[config.mk]
export PLATFORM = asap7
export DESIGN_NAME = apb_master_bridge_flat
export DESIGN_NICKNAME = d
export VERILOG_FILES = /design/src/rtl/apb_master_bridge_if.sv /design/src/rtl/apb_master_bridge.sv /design/src/flat_wrapper.sv
export SDC_FILE = /design/constraint.sdc
export NUM_CORES = 1
export LEC_CHECK = 0
export CAP_MARGIN = 20
export CORE_ASPECT_RATIO = 0.5
export CORE_UTILIZATION = 55
export CORNER = BC
export DETAILED_ROUTE_END_ITERATION = 12
export DONT_BUFFER_PORTS = 1
export GPL_ROUTABILITY_DRIVEN = 0
export PLACE_DENSITY = 0.73
export SYNTH_ARGS = -nofsm -noshare
export SYNTH_HDL_FRONTEND = slang
export SYNTH_SLANG_ARGS = --single-unit
[constraint.sdc]
# times in ps, capacitances in fF
create_clock -name PCLK -period 270 [get_ports PCLK]
set_clock_uncertainty 5 [all_clocks]
set_input_delay 54 -clock PCLK [delete_from_list [all_inputs] [get_ports PCLK]]
set_output_delay 54 -clock PCLK [all_outputs]
set_load 2 [all_outputs]
[src/rtl/apb_master_bridge_if.sv]
// Command/response port and APB requester bus of the APB master bridge.
// The master modport is the bridge's view; the slave modport is the view of the environment it connects to.
interface apb_master_bridge_if #(
   parameter int ADDR_WIDTH = 32,
   parameter int DATA_WIDTH = 32
);
   logic                  req_valid_i;
   logic                  req_ready_o;
   logic                  req_write_i;
   logic [ADDR_WIDTH-1:0] req_addr_i;
   logic [DATA_WIDTH-1:0] req_wdata_i;
   logic                  rsp_valid_o;
   logic [DATA_WIDTH-1:0] rsp_rdata_o;
   logic                  rsp_err_o;
   logic                  rsp_timeout_o;
   logic [ADDR_WIDTH-1:0] PADDR;
   logic                  PSEL;
   logic                  PENABLE;
   logic                  PWRITE;
   logic [DATA_WIDTH-1:0] PWDATA;
   logic [DATA_WIDTH-1:0] PRDATA;
   logic                  PREADY;
   logic                  PSLAVEERR;

   modport master (
      input  req_valid_i, req_write_i, req_addr_i, req_wdata_i,
      output req_ready_o, rsp_valid_o, rsp_rdata_o, rsp_err_o, rsp_timeout_o,
      output PADDR, PSEL, PENABLE, PWRITE, PWDATA,
      input  PRDATA, PREADY, PSLAVEERR
   );

   modport slave (
      output req_valid_i, req_write_i, req_addr_i, req_wdata_i,
      input  req_ready_o, rsp_valid_o, rsp_rdata_o, rsp_err_o, rsp_timeout_o,
      input  PADDR, PSEL, PENABLE, PWRITE, PWDATA,
      output PRDATA, PREADY, PSLAVEERR
   );
endinterface

[src/rtl/apb_master_bridge.sv]
// APB requester: turns valid/ready commands into SETUP/ACCESS transfers and
// returns one registered response pulse per command, with a wait-state watchdog.
module apb_master_bridge #(
   parameter int DATA_WIDTH = 32,
   parameter int ADDR_WIDTH = 32,
   parameter int TIMEOUT    = 16,
   parameter int CNT_WIDTH  = 16
) (
   input logic PCLK,
   input logic PRESET,
   apb_master_bridge_if.master bus
);

   typedef enum logic [1:0] {
      IDLE   = 2'd0,
      SETUP  = 2'd1,
      ACCESS = 2'd2
   } state_t;

   localparam bit                   WD_EN_S    = (TIMEOUT != 0);
   localparam logic [CNT_WIDTH-1:0] CNT_LAST_S = WD_EN_S ? CNT_WIDTH'(TIMEOUT - 1) : '0;

   state_t                  state_r;
   logic [CNT_WIDTH-1:0]    cnt_r;
   logic [ADDR_WIDTH-1:0]   paddr_r;
   logic [DATA_WIDTH-1:0]   pwdata_r;
   logic                    pwrite_r;
   logic                    psel_r;
   logic                    penable_r;
   logic                    rsp_valid_r;
   logic [DATA_WIDTH-1:0]   rsp_rdata_r;
   logic                    rsp_err_r;
   logic                    rsp_timeout_r;

   // Transfer sequencer: IDLE -> SETUP -> ACCESS (waits/abort) -> IDLE with a registered response.
   always_ff @(posedge PCLK or posedge PRESET) begin
      if (PRESET) begin
         state_r       <= IDLE;
         cnt_r         <= '0;
         paddr_r       <= '0;
         pwdata_r      <= '0;
         pwrite_r      <= 1'b0;
         psel_r        <= 1'b0;
         penable_r     <= 1'b0;
         rsp_valid_r   <= 1'b0;
         rsp_rdata_r   <= '0;
         rsp_err_r     <= 1'b0;
         rsp_timeout_r <= 1'b0;
      end else begin
         rsp_valid_r   <= 1'b0;
         rsp_rdata_r   <= '0;
         rsp_err_r     <= 1'b0;
         rsp_timeout_r <= 1'b0;
         case (state_r)
            IDLE: begin
               if (bus.req_valid_i) begin
                  paddr_r  <= bus.req_addr_i;
                  pwdata_r <= bus.req_wdata_i;
                  pwrite_r <= bus.req_write_i;
                  psel_r   <= 1'b1;
                  cnt_r    <= '0;
                  state_r  <= SETUP;
               end else begin
                  state_r  <= IDLE;
               end
            end
            SETUP: begin
               penable_r <= 1'b1;
               state_r   <= ACCESS;
            end
            ACCESS: begin
               // PREADY takes priority over a watchdog expiry on the same edge.
               if (bus.PREADY) begin
                  psel_r      <= 1'b0;
                  penable_r   <= 1'b0;
                  rsp_valid_r <= 1'b1;
                  rsp_err_r   <= bus.PSLAVEERR;
                  rsp_rdata_r <= pwrite_r ? '0 : bus.PRDATA;
                  state_r     <= IDLE;
               end else if (WD_EN_S && (cnt_r == CNT_LAST_S)) begin
                  psel_r        <= 1'b0;
                  penable_r     <= 1'b0;
                  rsp_valid_r   <= 1'b1;
                  rsp_err_r     <= 1'b1;
                  rsp_timeout_r <= 1'b1;
                  state_r       <= IDLE;
               end else begin
                  cnt_r   <= cnt_r + CNT_WIDTH'(1);
                  state_r <= ACCESS;
               end
            end
            default: begin
               psel_r    <= 1'b0;
               penable_r <= 1'b0;
               state_r   <= IDLE;
            end
         endcase
      end
   end

   assign bus.req_ready_o   = (state_r == IDLE);
   assign bus.PADDR         = paddr_r;
   assign bus.PWDATA        = pwdata_r;
   assign bus.PWRITE        = pwrite_r;
   assign bus.PSEL          = psel_r;
   assign bus.PENABLE       = penable_r;
   assign bus.rsp_valid_o   = rsp_valid_r;
   assign bus.rsp_rdata_o   = rsp_rdata_r;
   assign bus.rsp_err_o     = rsp_err_r;
   assign bus.rsp_timeout_o = rsp_timeout_r;

endmodule

[src/flat_wrapper.sv]
// flat-port wrapper written by rule: the top's interface ports become plain ports
module apb_master_bridge_flat 
#(
   parameter int DATA_WIDTH = 32,
   parameter int ADDR_WIDTH = 32,
   parameter int TIMEOUT    = 16,
   parameter int CNT_WIDTH  = 16
)
  (PCLK, PRESET, bus_req_valid_i, bus_req_write_i, bus_req_addr_i, bus_req_wdata_i, bus_req_ready_o, bus_rsp_valid_o, bus_rsp_rdata_o, bus_rsp_err_o, bus_rsp_timeout_o, bus_PADDR, bus_PSEL, bus_PENABLE, bus_PWRITE, bus_PWDATA, bus_PRDATA, bus_PREADY, bus_PSLAVEERR);
  apb_master_bridge_if #(.ADDR_WIDTH(ADDR_WIDTH), .DATA_WIDTH(DATA_WIDTH)) bus_i ();
  input logic PCLK;
  input logic PRESET;
  input wire logic [$bits(bus_i.req_valid_i)-1:0] bus_req_valid_i;
  input wire logic [$bits(bus_i.req_write_i)-1:0] bus_req_write_i;
  input wire logic [$bits(bus_i.req_addr_i)-1:0] bus_req_addr_i;
  input wire logic [$bits(bus_i.req_wdata_i)-1:0] bus_req_wdata_i;
  output wire logic [$bits(bus_i.req_ready_o)-1:0] bus_req_ready_o;
  output wire logic [$bits(bus_i.rsp_valid_o)-1:0] bus_rsp_valid_o;
  output wire logic [$bits(bus_i.rsp_rdata_o)-1:0] bus_rsp_rdata_o;
  output wire logic [$bits(bus_i.rsp_err_o)-1:0] bus_rsp_err_o;
  output wire logic [$bits(bus_i.rsp_timeout_o)-1:0] bus_rsp_timeout_o;
  output wire logic [$bits(bus_i.PADDR)-1:0] bus_PADDR;
  output wire logic [$bits(bus_i.PSEL)-1:0] bus_PSEL;
  output wire logic [$bits(bus_i.PENABLE)-1:0] bus_PENABLE;
  output wire logic [$bits(bus_i.PWRITE)-1:0] bus_PWRITE;
  output wire logic [$bits(bus_i.PWDATA)-1:0] bus_PWDATA;
  input wire logic [$bits(bus_i.PRDATA)-1:0] bus_PRDATA;
  input wire logic [$bits(bus_i.PREADY)-1:0] bus_PREADY;
  input wire logic [$bits(bus_i.PSLAVEERR)-1:0] bus_PSLAVEERR;
  assign bus_i.req_valid_i = bus_req_valid_i;
  assign bus_i.req_write_i = bus_req_write_i;
  assign bus_i.req_addr_i = bus_req_addr_i;
  assign bus_i.req_wdata_i = bus_req_wdata_i;
  assign bus_req_ready_o = bus_i.req_ready_o;
  assign bus_rsp_valid_o = bus_i.rsp_valid_o;
  assign bus_rsp_rdata_o = bus_i.rsp_rdata_o;
  assign bus_rsp_err_o = bus_i.rsp_err_o;
  assign bus_rsp_timeout_o = bus_i.rsp_timeout_o;
  assign bus_PADDR = bus_i.PADDR;
  assign bus_PSEL = bus_i.PSEL;
  assign bus_PENABLE = bus_i.PENABLE;
  assign bus_PWRITE = bus_i.PWRITE;
  assign bus_PWDATA = bus_i.PWDATA;
  assign bus_i.PRDATA = bus_PRDATA;
  assign bus_i.PREADY = bus_PREADY;
  assign bus_i.PSLAVEERR = bus_PSLAVEERR;
  apb_master_bridge #(.DATA_WIDTH(DATA_WIDTH), .ADDR_WIDTH(ADDR_WIDTH), .TIMEOUT(TIMEOUT), .CNT_WIDTH(CNT_WIDTH)) u_core (.PCLK(PCLK), .PRESET(PRESET), .bus(bus_i));
endmodule
Yosys cells after proc, flatten, opt, wreduce, memory -nomap -nowiden
Cells that the tools add are included.
{"block": "word_totals", "register_bits": 120, "latch_bits": 0, "ram_bits": 0, "mem_bits_ro": 0, "inputBits": 102, "out_inout_bits": 103, "elab_cells": 50, "mem_count": 0}
{"block": "op_classes", "n_addsub": 1, "multipliers": 0, "div_mod_pow": 0, "magnitude_cmp": 0, "eq_ne": 7, "n_shift": 0, "n_mux": 23, "bitwise_logic": 2, "n_reduce_logical": 6}
{"operator": "$mux W32", "count": 3}
{"operator": "$mux W16", "count": 3}
{"operator": "$pmux W16 S2", "count": 1}
{"operator": "$add A16 B1 Y16 const B", "count": 1}
{"operator": "$eq A16 B4 Y1 const B", "count": 1}
{"operator": "$mux W1", "count": 11}
{"operator": "$ne A2 B2 Y1 const B", "count": 3}
{"operator": "$pmux W1 S3", "count": 2}
{"operator": "$pmux W2 S3", "count": 1}
{"operator": "$mux W2", "count": 2}
{"operator": "$reduce_and A2 Y1", "count": 2}
{"operator": "$reduce_and A4 Y1", "count": 1}
{"operator": "$ne A3 B2 Y1 const B", "count": 1}
{"operator": "$reduce_and A3 Y1", "count": 1}
{"operator": "$eq A2 B1 Y1 const B", "count": 1}
{"operator": "$eq A2 B2 Y1 const B", "count": 1}
{"operator": "$logic_not A2 Y1", "count": 1}
{"operator": "$not A1 Y1", "count": 2}
{"operator": "$reduce_bool A2 Y1", "count": 1}

Longest topological paths before layout
Gate-level depths: netlist of run 1.
{"block": "logic_depth", "depth_word": 4, "ltp_mapped": 7, "depth_no_buf": 5}

Worst setup path before layout of run 1
Ideal clock, no wire load.
{"block": "synth_path", "path_type": "reg-to-reg", "start": "register u_core.cnt_r[1]", "end": "register u_core.cnt_r[14]", "setup_ps": 15.4, "arrival_time_ps": 215.0, "t_required_ps": 249.6, "path_slack_ps": 34.7, "stages_incl_launch_ff": 6, "path_buffers": 0, "synth_period_minus_slack_ps": 235.3, "path_cell_list": "DFFASRHQNx1 OR5x2 OR5x2 OR4x1 OR4x1 OAI21x1"}
{"block": "synth_between", "elab_chain_cells": 4, "word_cells_on_any_way": 7, "cone_classes": "add/sub: 1; eq/ne: 2; mux: 3; reduce/logical: 1"}
{"item": "start: declaration", "line_no": "apb_master_bridge.sv:24", "text": "logic [CNT_WIDTH-1:0] cnt_r;"}
{"item": "start signal: assignment", "line_no": "apb_master_bridge.sv:88", "text": "cnt_r <= cnt_r + CNT_WIDTH'(1);"}
{"item": "$add A16 B1 Y16", "line_no": "apb_master_bridge.sv:88"}
{"item": "$mux W16", "line_no": "apb_master_bridge.sv:80", "text": "end else if (WD_EN_S && (cnt_r == CNT_LAST_S)) begin"}
{"item": "$mux W16", "line_no": "apb_master_bridge.sv:73", "text": "if (bus.PREADY) begin"}
{"item": "$pmux W16 S2", "line_no": "apb_master_bridge.sv:54", "text": "case (state_r)"}
Several ways; a longest one is shown, not always the timed one. The select of a mux whose other input is x is not followed.
A chain may end at the register's enable or synchronous reset.

Worst setup path after layout of run 1
{"block": "layout_path", "start": "register u_core.state_r[1]", "end": "output bus_req_ready_o"}
{"block": "layout_between", "elab_chain_cells": 1}
{"item": "start: declaration", "line_no": "apb_master_bridge.sv:23", "text": "state_t state_r;"}
{"item": "start signal: assignment", "line_no": "apb_master_bridge.sv:38", "text": "state_r <= IDLE;"}
{"item": "start signal: assignment", "line_no": "apb_master_bridge.sv:62", "text": "state_r <= SETUP;"}
{"item": "start signal: assignment", "line_no": "apb_master_bridge.sv:64", "text": "state_r <= IDLE;"}
{"item": "$logic_not A2 Y1", "line_no": "apb_master_bridge.sv:101", "text": "assign bus.req_ready_o = (state_r == IDLE);"}
{"item": "end: declaration", "line_no": "flat_wrapper.sv:17", "text": "output wire logic [$bits(bus_i.req_ready_o)-1:0] bus_req_ready_o;"}
No other way between the ends.

==> results.md, run 1 <==
Route:
- Summed over all layers, the routed wires come to about 1700 um.
- For this run, design rule violations remaining after detail routing come to 0.
- The detail route stage leaves a number of antenna-violating nets equal to 0.
- The number of detailed-route iterations in the first pass is 4.
- The detailed-route wire length per cell is approximately 2 um.
- Using the TritonRoute via totals, the vias-per-cell ratio works out to ~6.8.
- The detailed-route via count is 5,809.
- For this block, the initial DRC count from the detailed router was about 210.

Yosys:
- Synthesis instantiated 29 different standard cells from the library.
- In the synthesized netlist, the number of instances is 520.
- The library cell with the largest summed area after synthesis is DFFASRHQNx1.
- The yosys synthesis warning count is 1.
- Sequential elements use 59.01% of the synthesized area.
- Yosys attributes the largest share of cell area to DFFASRHQNx1 59%, AO21x1 9.1%, OA21x2 8.7%.
- The average instance in the mapped netlist occupies around 0.15 sq um.
- The share of synthesized area in the top cell type comes to around three fifths.
- The cell with the most instances after synthesis is DFFASRHQNx1.
- The number of flip-flops and latches in the synthesized netlist is 120.
- The proportion of register bits with asynchronous set or reset after synthesis is 100.0%.
- By count the netlist is led by 120 x DFFASRHQNx1, 119 x INVx1, 80 x AO21x1.
- The synthesized netlist occupies a cell area of 77.08 sq um.
- The most frequently used flop master after synthesis is DFFASRHQNx1.

Worst setup path:
- The number of cells on the worst reg-to-reg path is 5.
- The data required time at the worst endpoint is between 200 and 250 ps.
- The type of element capturing the critical path is an output port.
- The register-to-register setup slack is 23 ps.
- The worst path arrival time is approximately 200 ps.
- The number of buffers and inverters on the critical path is 1.
- In this run the critical register-to-register path is captured at u_core.cnt_r[14].
- The maximum cell stage delay along the critical path is around 52 ps.
- The top fanout value on the critical path is between 60 and 70.
- The startpoint of the worst-slack reg-to-reg timing path is u_core.cnt_r[3].
- Broken down by cell family, the worst path's largest delay share belongs to flip-flops.
- Traced cell by cell, the critical path runs through AND2x2 > BUFx6f.
- Among all stages on the critical path, the largest delay is contributed by DFFASRHQNx1.
- The worst setup path is launched from a register.
- The setup path with the least slack is of type reg -> out.

GRT:
- The aggregate global-route resource usage is between 10% and 20%.
- The final global-route overflow total is 0.
- The number of global-route vias before repair came to 5,475.
- Entering global routing, the biggest net connects 68 pins.
- The global-route wire length before repair is approximately 2700 um.

Timing:
- The highest achievable clock rate is a little under 4000 MHz.
- The total of endpoints with negative setup slack in the final report is 0.
- The remaining max-slew budget at the tightest pin is 60.73%.
- Setup repair after global routing left no endpoint under its margin.
- The actual slew at the worst max-slew pin is 125.7 ps.
- The hold violation count in the final report came to 3.
- After routing, the total negative slack on setup checks comes to 0 ps.
- The share of the clock period used by the worst path is between 90 and 100%.
- The max-slew violation count is 0.
- The shortest period the worst path allows is 254.5 ps.
- Across all hold checks on the routed design, the worst slack comes to -1.946 ps.

Floorplan:
- The boundary pin count is between 200 and 250.
- The floorplan step set the die height to approximately 10 um.
- The core region is approximately 140 sq um.
- The floorplan step defined a die boundary enclosing between 150 and 200 sq um.
- The x dimension of the die is approximately 19 um.
- The initialized floorplan defines 30 standard-cell rows.
- The effective utilization at floorplan is a little under three fifths.

Min path:
- In this run the worst hold path is classified as in -> async.

Clock network:
- TritonCTS built the clock tree.
- Clock-pin slew was measured on the worst setup and hold paths at 11 ps.
- The number of CTS-inserted buffers is 17.
- The clock latency of the later-clocked register in the worst-skew pair is around 61 ps.
- In this run the clock root is driven by a BUFx4.
- The clock drives 120 sinks.
- The number of levels in the clock H-tree is 4.
- The number of buffers on the longest clock path is 2.

Placement:
- After legalization and detailed placement, the total HPWL measured 1127 um.
- Port buffering added 0 buffers.
- Counting tap cells, the placed design contains a total of ~680 instances.

Pwr:
- The maximum VDD drop is around 11 mV.
- For this design the ratio of total power to cell area is roughly 29,000 nW/um^2.
- The overall power of the completed layout is ~2.9 mW.
- The leakage power is roughly 44 nW.

Layout:
- The total number of nets in the final design is roughly 890.
- In the final layout, the share of cells above drive strength 1 is around a third.
- The final cell count without fillers is about 860.
- The area used by multi-input combinational logic is between 20 and 25 sq um.
- The core utilization of the finished layout is 73.30%.
- The area growth from synthesis to final layout is 28.52%.
- In the final layout, flip-flops and latches occupy between 40 and 50 sq um.
- The fill cell total of the finished layout is roughly 650.
- The count of inserted antenna diode cells is 0.

Outcome:
- The checks that failed: negative hold slack.
- The flow ran to the end, but the final reports show violations.

Flow run:
- The count of max-cap constraint violations is 0.
## where the power goes
group          internal [mW]  switching (mW)
clock network          0.447           0.311
registers              0.905          0.0782
logic                  0.494           0.653
total                   1.85            1.04
## metrics by stage
step | cell area [sq um] | worst slack (ps)
after global placement | 82.86 | 31.29
after CTS | 98.09 | 11.38
after global routing | 99.07 | 12.21
after floorplan | 82.30 | 34.68
final | 99.07 | 15.45
after detailed placement | 82.86 | 29.78
## sequential cells by signal, summed over array words and instances (netlist names)
signal	count
u_core.bus.rsp_timeout_o	1
u_core.bus.PWRITE	1
u_core.bus.rsp_err_o	1
u_core.bus.rsp_valid_o	1
u_core.cnt_r	16
u_core.bus.PSEL	1
u_core.bus.PENABLE	1
u_core.state_r	2
u_core.bus.PWDATA	32
u_core.bus.PADDR	32
u_core.bus.rsp_rdata_o	32
## what timing repair did
action	4_1_cts	5_1_grt
setup buffers	0	2
resized for setup	0	0
setup endpoints to repair	0	1
hold endpoints to repair	99	11
hold buffers	136	11
## layout by cell type, fill, tap and decap left out, types with 6 or more instances in the layout
cell / Yosys / layout
BUFx10: 0 / 16
AOI21x1: 6 / 6
OR3x1: 6 / 6
NOR2x1: 7 / 7
AND3x1: 36 / 36
AND4x1: 6 / 6
DFFASRHQNx1: 120 / 120
OA21x2: 66 / 66
INVx1: 119 / 118
AO21x1: 80 / 80
OAI21x1: 10 / 10
BUFx2: 30 / 148
TIEHIx1: 1 / 120
BUFx3: 2 / 8
## cells by family (layout without fill, tap and decap cells)
| family | after synthesis | count (layout) | synth area share, % |
|---|---|---|---|
| AOI/OAI and AO/OA | 168 | 168 | 21.32 |
| buffers and inverters | 152 | 311 | 10.01 |
| DFF | 120 | 120 | 59.01 |
| and+or+nand+nor | 79 | 79 | 9.608 |
| other | 1 | 120 | 0.05674 |
## layer usage
| metal | global-route usage (%) | wire (um) | part of all wire (%) |
|---|---|---|---|
| M2 | 23.20 | 516 | 30 |
| M3 | 21.10 | 813 | 47 |
| M4 | 4.176 | 249 | 14 |
| M5 | 5.782 | 153 | 8.8 |
| M6 | 0 | 0 | 0 |
| M7 | 0 | 0 | 0 |
## worst max path at each step
stage,startpoint,end,depth (start not counted)
2_1_floorplan,u_core.cnt_r[1],u_core.cnt_r[14],5
3_3_place_gp,u_core.cnt_r[2],u_core.cnt_r[14],5
3_5_place_dp,u_core.cnt_r[3],u_core.cnt_r[14],5
4_1_cts,u_core.state_r[1],bus_req_ready_o,2
5_1_grt,u_core.state_r[1],bus_req_ready_o,2
6_report,u_core.state_r[1],bus_req_ready_o,2
## area by class of cell
cell class                      instances  share of cell area [%]
Tap cell                               60                   1.766
Inverter                              119                   5.269
Clock inverter                         11                   1.251
Timing Repair Buffer                  160                   12.26
Clock buffer                           21                   4.121
Multi-Input combinational cell        247                   24.12
Sequential cell                       120                   45.92
Tie cell                              120                   5.298
## worst register-to-register path: cells and delay by family, from the launching register on
family	cells	stage delay, ps
flip-flops	1	52
AND/OR/NAND/NOR	4	165
AO/OA/AOI/OAI	1	7
(Power assumes the default switching activity.)
==> inputs of run 2 (changes only) <==
- CORE_UTILIZATION: 55 -> 57
- PLACE_DENSITY: 0.73 -> 0.75
==> run 2 against run 1 <==
Cell area decreased by 1.2%. Worst setup slack got worse by 2.4 ps. The flow now finishes without violations. Cell count decreased by 1.0%. Power is 1.8% lower. Critical endpoint unchanged. Register-to-register slack gained 5 ps. Clock power decreased by 6.3%. Largest power group unchanged.
==> results.md, run 2 (synthesis gave the netlist of run 1 again) <==
Outcome:
- The flow ran to the end, and the final reports show no timing, DRC or antenna violations.

Layout:
- Summing all flip-flop and latch instances after layout gives around 45 sq um.
- Fill cells in the final layout number a little over 600.
- The core utilization of the finished layout is between 70 and 80%.
- The most common cell after layout, fill and taps aside is BUFx2.
- The share of cells above drive strength 1 is about 33%.
- The total number of nets in the final design is 878.
- The multi-input combinational cells in the finished layout cover a total of roughly 24 sq um.
- The area growth from synthesis to layout is 26.93%.
- The count of inserted antenna diode cells is 0.
- The finished cells cover slightly below 100 sq um.
- The library cells used most frequently in the layout, excluding fill and tap cells, are 137 x BUFx2, 120 x DFFASRHQNx1, 120 x TIEHIx1.

Floorplan:
- The x dimension of the die is 18.45 um.
- The number of standard-cell rows in the floorplan is 30.
- The area of the die is about 190 sq um.
- The area of the core is 133.0 sq um.
- The effective utilization at floorplan is between 50% and 60%.
- The boundary pin count is 205.
- In this run the vertical extent of the chip is just over 10 um.

Route:
- The wire length after detailed routing is roughly 1800 um.
- The detail route stage leaves a number of antenna-violating nets equal to 0.
- The detailed-routing wirelength on M2 is slightly above 500 um.
- The number of detailed-route iterations in the first pass is 4.
- The detailed router finished its first iteration with 221 violations.
- After detailed routing, the average wire length per cell comes to between 2 and 2.5 um.
- For this run, design rule violations remaining after detail routing come to 0.
- The vias per cell is 6.962.
- The detailed-route via count is 5,911.
- The amount of wire on M3 after detailed routing is between 800 and 900 um.
- The routed design uses around 250 um of M4 wire.

Placement:
- Timing analysis after detailed placement gives a worst setup slack of between 30 and 40 ps.
- In this run the tool buffered the top-level ports with 0 buffer cells.
- After detailed placement, the total cell area comes to slightly above 80 sq um.
- Detailed placement finished with a half-perimeter wire length of between 1000 and 1500 um.

Timing:
- The actual slew at the worst max-slew pin is just over 200 ps.
- The total of endpoints with negative setup slack in the final report is 0.
- The remaining max-slew budget at the tightest pin is between 30 and 40%.
- Across all hold checks on the routed design, the worst slack comes to ~1.4 ps.
- The highest achievable clock rate is just under 4000 MHz.
- The setup total negative slack is 0 ps.
- Setup repair after global routing left no endpoint under its margin.
- Subtracting the final worst setup slack from the clock period gives 257.0 ps.
- The max-slew violation count is 0.
- The hold violation count in the final report is 0.
- Once routing completed, OpenROAD measured the worst setup slack at about 13 ps.
- The share of the clock period used by the worst path is ~95%.

Worst setup path:
- STA classifies the critical path endpoint as an output port.
- The worst path buffer plus inverter count is 1.
- Among cell families on the critical path, the largest total delay comes from flip-flops.
- For the worst setup path, the data required time is 211 ps.
- The critical-path cell with the highest stage delay is DFFASRHQNx1.
- The number of cells on the worst reg-to-reg path is 5.
- For this run, the slowest stage of the critical path takes between 50 and 60 ps.
- The critical path in this run is classified as reg -> out.
- The startpoint type of the worst setup path is a register.
- The total stage count of the critical path is 2.
- The top fanout value on the critical path is 66.
- The signal on the critical path passes through AND2x2 > BUFx6f.
- The worst path arrival time is around 200 ps.

GRT:
- The number of global-route vias before repair is 5,564.
- Global routing used roughly 11% of the available tracks.
- The global-route wire length before repair is about 2700 um.
- The pin count of the biggest net entering global routing is approximately 120.
- The final global-route overflow total is 0.

Pwr:
- The leakage power is 43.17 nW.
- VDD sags by at most 14.51 mV.
- The power per cell area is a little under 30,000 nW/um^2.

Clock network:
- After clock tree synthesis, the clock-pin slew on the worst setup and hold paths is approximately 12 ps.
- The CTS root buffer is BUFx4.
- The clock latency of the later-clocked register in the worst-skew pair is between 60 and 70 ps.
- The number of buffers on the longest clock path is 2.
- The clock sink count is 120.
- The H-tree generated during clock tree synthesis spans 4 levels.
- In this run, CTS created clock tree buffers numbering 17.
- The post-cts gate resize count is 0.
- TritonCTS built the clock tree.

Min path:
- The worst hold-check path type is in -> async.

Flow run:
- The count of max-cap constraint violations is 0.
[run 2: cell count changes in the layout (fill, tap and decap cells not counted)]
cell	previous run	this run
INVx5	5	6
BUFx3	8	11
BUFx12	2	0
INVx3	2	4
BUFx6f	5	4
CKINVDCx5p33	1	0
BUFx2	148	137
[run 2: path summary, 6_finish.rpt]
kind | end | slack [ps] | from
max | bus_req_ready_o | 13 | u_core.state_r[0]
min in group PCLK | u_core.bus.PWDATA[0] | 1 | bus_req_wdata_i[0]
min | u_core.bus.PWDATA[28] | 1 | PRESET
max reg2reg | u_core.cnt_r[14] | 28 | u_core.cnt_r[3]
min reg2reg | u_core.bus.PSEL | 33 | u_core.bus.PSEL
max in group asynchronous | u_core.bus.rsp_rdata_o[16] | 195 | PRESET
[run 2: metrics by stage]
| step | total power [mW] | std cells |
|---|---|---|
| after detailed placement | 2.064 | 675 |
| after CTS | 2.816 | 838 |
| after global placement | 2.053 | 675 |
| final | 2.838 | 849 |
| after floorplan | 1.985 | 639 |
| after global routing | 2.920 | 849 |
[run 2: area by class of cell]
cell class	count	area share, %
Clock inverter	13	1.192
Clock buffer	19	3.695
Inverter	119	5.335
Timing Repair Buffer	151	11.71
Multi-Input combinational cell	247	24.42
Tap cell	60	1.788
Sequential cell	120	46.49
Tie cell	120	5.364
[run 2: timing repair]
action	4_1_cts	5_1_grt
setup buffers	0	6
setup endpoints to repair	0	1
hold endpoints to repair	99	5
hold buffers	131	5
[run 2: layer usage]
metal	GRT usage, %	share of wire (%)	vias up
M1	-	-	2076
M2	23.10	28	3102
M3	24.51	49	574
M4	3.599	14	159
M5	4.672	8.5	0
M6	0	0	0
M7	0	0	-
[run 2: power breakdown]
group          internal (mW)  switching (mW)  total [mW]
clock                  0.400           0.310       0.710
sequential             0.906          0.0886       0.995
combinational          0.487           0.646        1.13
total                   1.79            1.04        2.84
==> inputs of run 3 (changes only) <==
- CORE_UTILIZATION: 57 -> 44
- PLACE_DENSITY: 0.75 -> 0.6
- RECOVER_POWER: default -> 50
==> run 3 against run 2 <==
Via count up 3.3%. Sequential share of layout area fell by 2.4 points. Power grew 5.2%. Sequential cell count did not move. Non-clock buffer count is 60 higher. Critical path depth did not move. Sequential power decreased by 0.8%. First-iteration DRC count rose by 4.1%. Cell area up 5.4%.
==> results.md, run 3 (synthesis gave the netlist of run 1 again) <==
Outcome:
- The flow ran to the end, and the final reports show no timing, DRC or antenna violations.

Worst setup path:
- The startpoint of the worst-slack reg-to-reg timing path is u_core.cnt_r[3].
- The worst register-to-register path ends at u_core.cnt_r[14].
- The data required time at the worst endpoint is 211 ps.
- For flop-to-flop paths, the worst setup slack is between 20 and 25 ps.
- The worst path arrival time is ~190 ps.
- The number of cells traversed by the worst register-to-register path is 5.
- The top fanout value on the critical path is 66.
- The critical path class is reg -> out.
- STA classifies the critical path startpoint as a register.
- STA classifies the critical path endpoint as an output port.
- The critical path startpoint is u_core.state_r[1].
- The worst setup path endpoint is bus_req_ready_o.

Floorplan:
- The boundary pin count is just over 200.
- The vertical extent of the die is approximately 11 um.
- The area of the core is 171.5 sq um.
- The x dimension of the die is approximately 21 um.
- The effective utilization at floorplan is 44.94%.
- The initialized floorplan defines 34 standard-cell rows.
- The area of the die is around 240 sq um.

Layout:
- The area used by multi-input combinational logic is between 20 and 25 sq um.
- Once layout is complete, the utilization of the core stands at 60.13%.
- The total number of nets in the final design is 938.
- The post-route netlist has a little under two fifths of its cells at a drive strength greater than 1.
- In the final layout, flip-flops and latches occupy roughly 45 sq um.
- 0 antenna diodes ended up in the layout.
- The library cell used most frequently in the layout, excluding fill and tap cells, is BUFx2.
- The fill cell total of the finished layout is about 880.
- Relative to the synthesized area, the layout overhead comes to 33.80%.
- Leaving out fill and tap cells, the most frequent cells in the layout are 201 x BUFx2, 120 x DFFASRHQNx1, 120 x TIEHIx1.

Clock network:
- The number of levels in the clock H-tree is 4.
- The clock sink count is 120.
- Clock tree synthesis selected as its root buffer the cell BUFx4.
- The CTS tree is done.
- The clock transition at the registers of the reported paths is roughly 11 ps.
- The number of CTS-inserted buffers is 17.
- The clock latency of the later-clocked register in the worst-skew pair is 62 ps.
- The number of buffers on the longest clock path is 2.

Placement:
- After legalization and detailed placement, the total HPWL measured roughly 1200 um.
- In this run the tool buffered the top-level ports with 0 buffer cells.

Timing:
- The actual slew at the worst max-slew pin is between 200 and 250 ps.
- Setup repair after global routing left no endpoint under its margin.
- The remaining max-slew budget at the tightest pin is about a quarter.
- The max-slew violation count is 0.
- The shortest period the worst path allows is roughly 250 ps.
- Of the available clock period, the critical path in the final layout requires between 90% and 100%.
- The total of endpoints with negative setup slack in the final report is 0.
- The hold violation count in the final report was 0.
- The highest achievable clock rate is 3957 MHz.
- The setup total negative slack is 0 ps.

Flow run:
- The tool flagged a number of max-cap violations equal to 0.

GRT:
- The final global-route overflow total is 0.
- The number of global-route vias before repair is ~5,400.
- Across every metal layer, demand over resource in global routing totals around a tenth.
- The pin count of the biggest net entering global routing is roughly 70.
- The global-route wire length before repair is between 2000 and 3000 um.

Route:
- The detailed-route wire length per cell is between 2 and 2.5 um.
- The number of nets with antenna violations after detailed routing is 0.
- The violation count after the first detailed-routing iteration is 230.
- The pre-antenna-repair detailed-routing pass consisted of 4 iterations.
- The wire length after detailed routing is approximately 1900 um.
- For this run, design rule violations remaining after detail routing come to 0.
- The routed layout has around 6,100 vias.
- Dividing the detail-routed via count by the number of cells gives between 6 and 7.

Pwr:
- The maximum VDD drop is between 7 and 8 mV.
- The overall power of the completed layout is ~3 mW.
- The power per cell area is between 20,000 and 30,000 nW/um^2.
- The analysis attributes to cell leakage a power of between 40 and 50 nW.

Min path:
- In this run the worst hold path is classified as in -> reg.
## run 3: report_power, final
part,internal (mW),total (mW),switching [mW]
clock,0.448,0.765,0.316
combinational,0.556,1.23,0.678
sequential,0.905,0.987,0.0816
## run 3: per-layer routing
metal | vias up | routed length [um] | global-route usage [%]
M6 | 0 | 0 | 0
M3 | 481 | 886 | 18.82
M7 | - | 0 | 0
M5 | 0 | 123 | 3.575
M2 | 3275 | 654 | 21.07
M4 | 152 | 198 | 3.305
M1 | 2196 | - | -
## run 3: worst min path at each step
stage,from,end,depth (start not counted),slack [ps]
global route,bus_req_wdata_i[15],u_core.bus.PWDATA[15],2,0.4
finish,bus_PREADY,u_core.bus.rsp_timeout_o,3,3
CTS,bus_req_addr_i[17],u_core.bus.PADDR[17],1,-11
floorplan,u_core.bus.PSEL,u_core.bus.PSEL,1,32
global placement,u_core.bus.PSEL,u_core.bus.PSEL,1,34
detailed placement,u_core.bus.PSEL,u_core.bus.PSEL,1,34
## run 3: cell type report
cell class	count	area share [%]
Multi-Input combinational cell	247	23.17
Clock inverter	11	1.414
Tap cell	68	1.923
Tie cell	120	5.089
Timing Repair Buffer	211	15.30
Sequential cell	120	44.11
Inverter	119	5.047
Clock buffer	21	3.958
## run 3: worst max-delay path: stages, from the launching register on
cell         delay [ps]
DFFASRHQNx1          63
AND2x2               29
BUFx6f               21
## run 3: metrics by stage
step                      instance area [sq um]  setup WS [ps]  cells  hold WS, ps
final                                     103.1          17.28    917        3.208
after global routing                      103.1          6.969    917       0.4253
after CTS                                 99.22          5.657    862       -10.77
after detailed placement                  83.18          29.49    686        33.56
after global placement                    83.18          30.84    686        33.69
after floorplan                           82.30          34.68    639        32.08
## run 3: repair_timing
item                                   in CTS  in global routing
setup endpoints to repair                   0                  1
setup buffers                               0                  3
gates resized for setup                     0                  0
endpoints found under the hold margin      99                 45
hold buffers                              144                 52
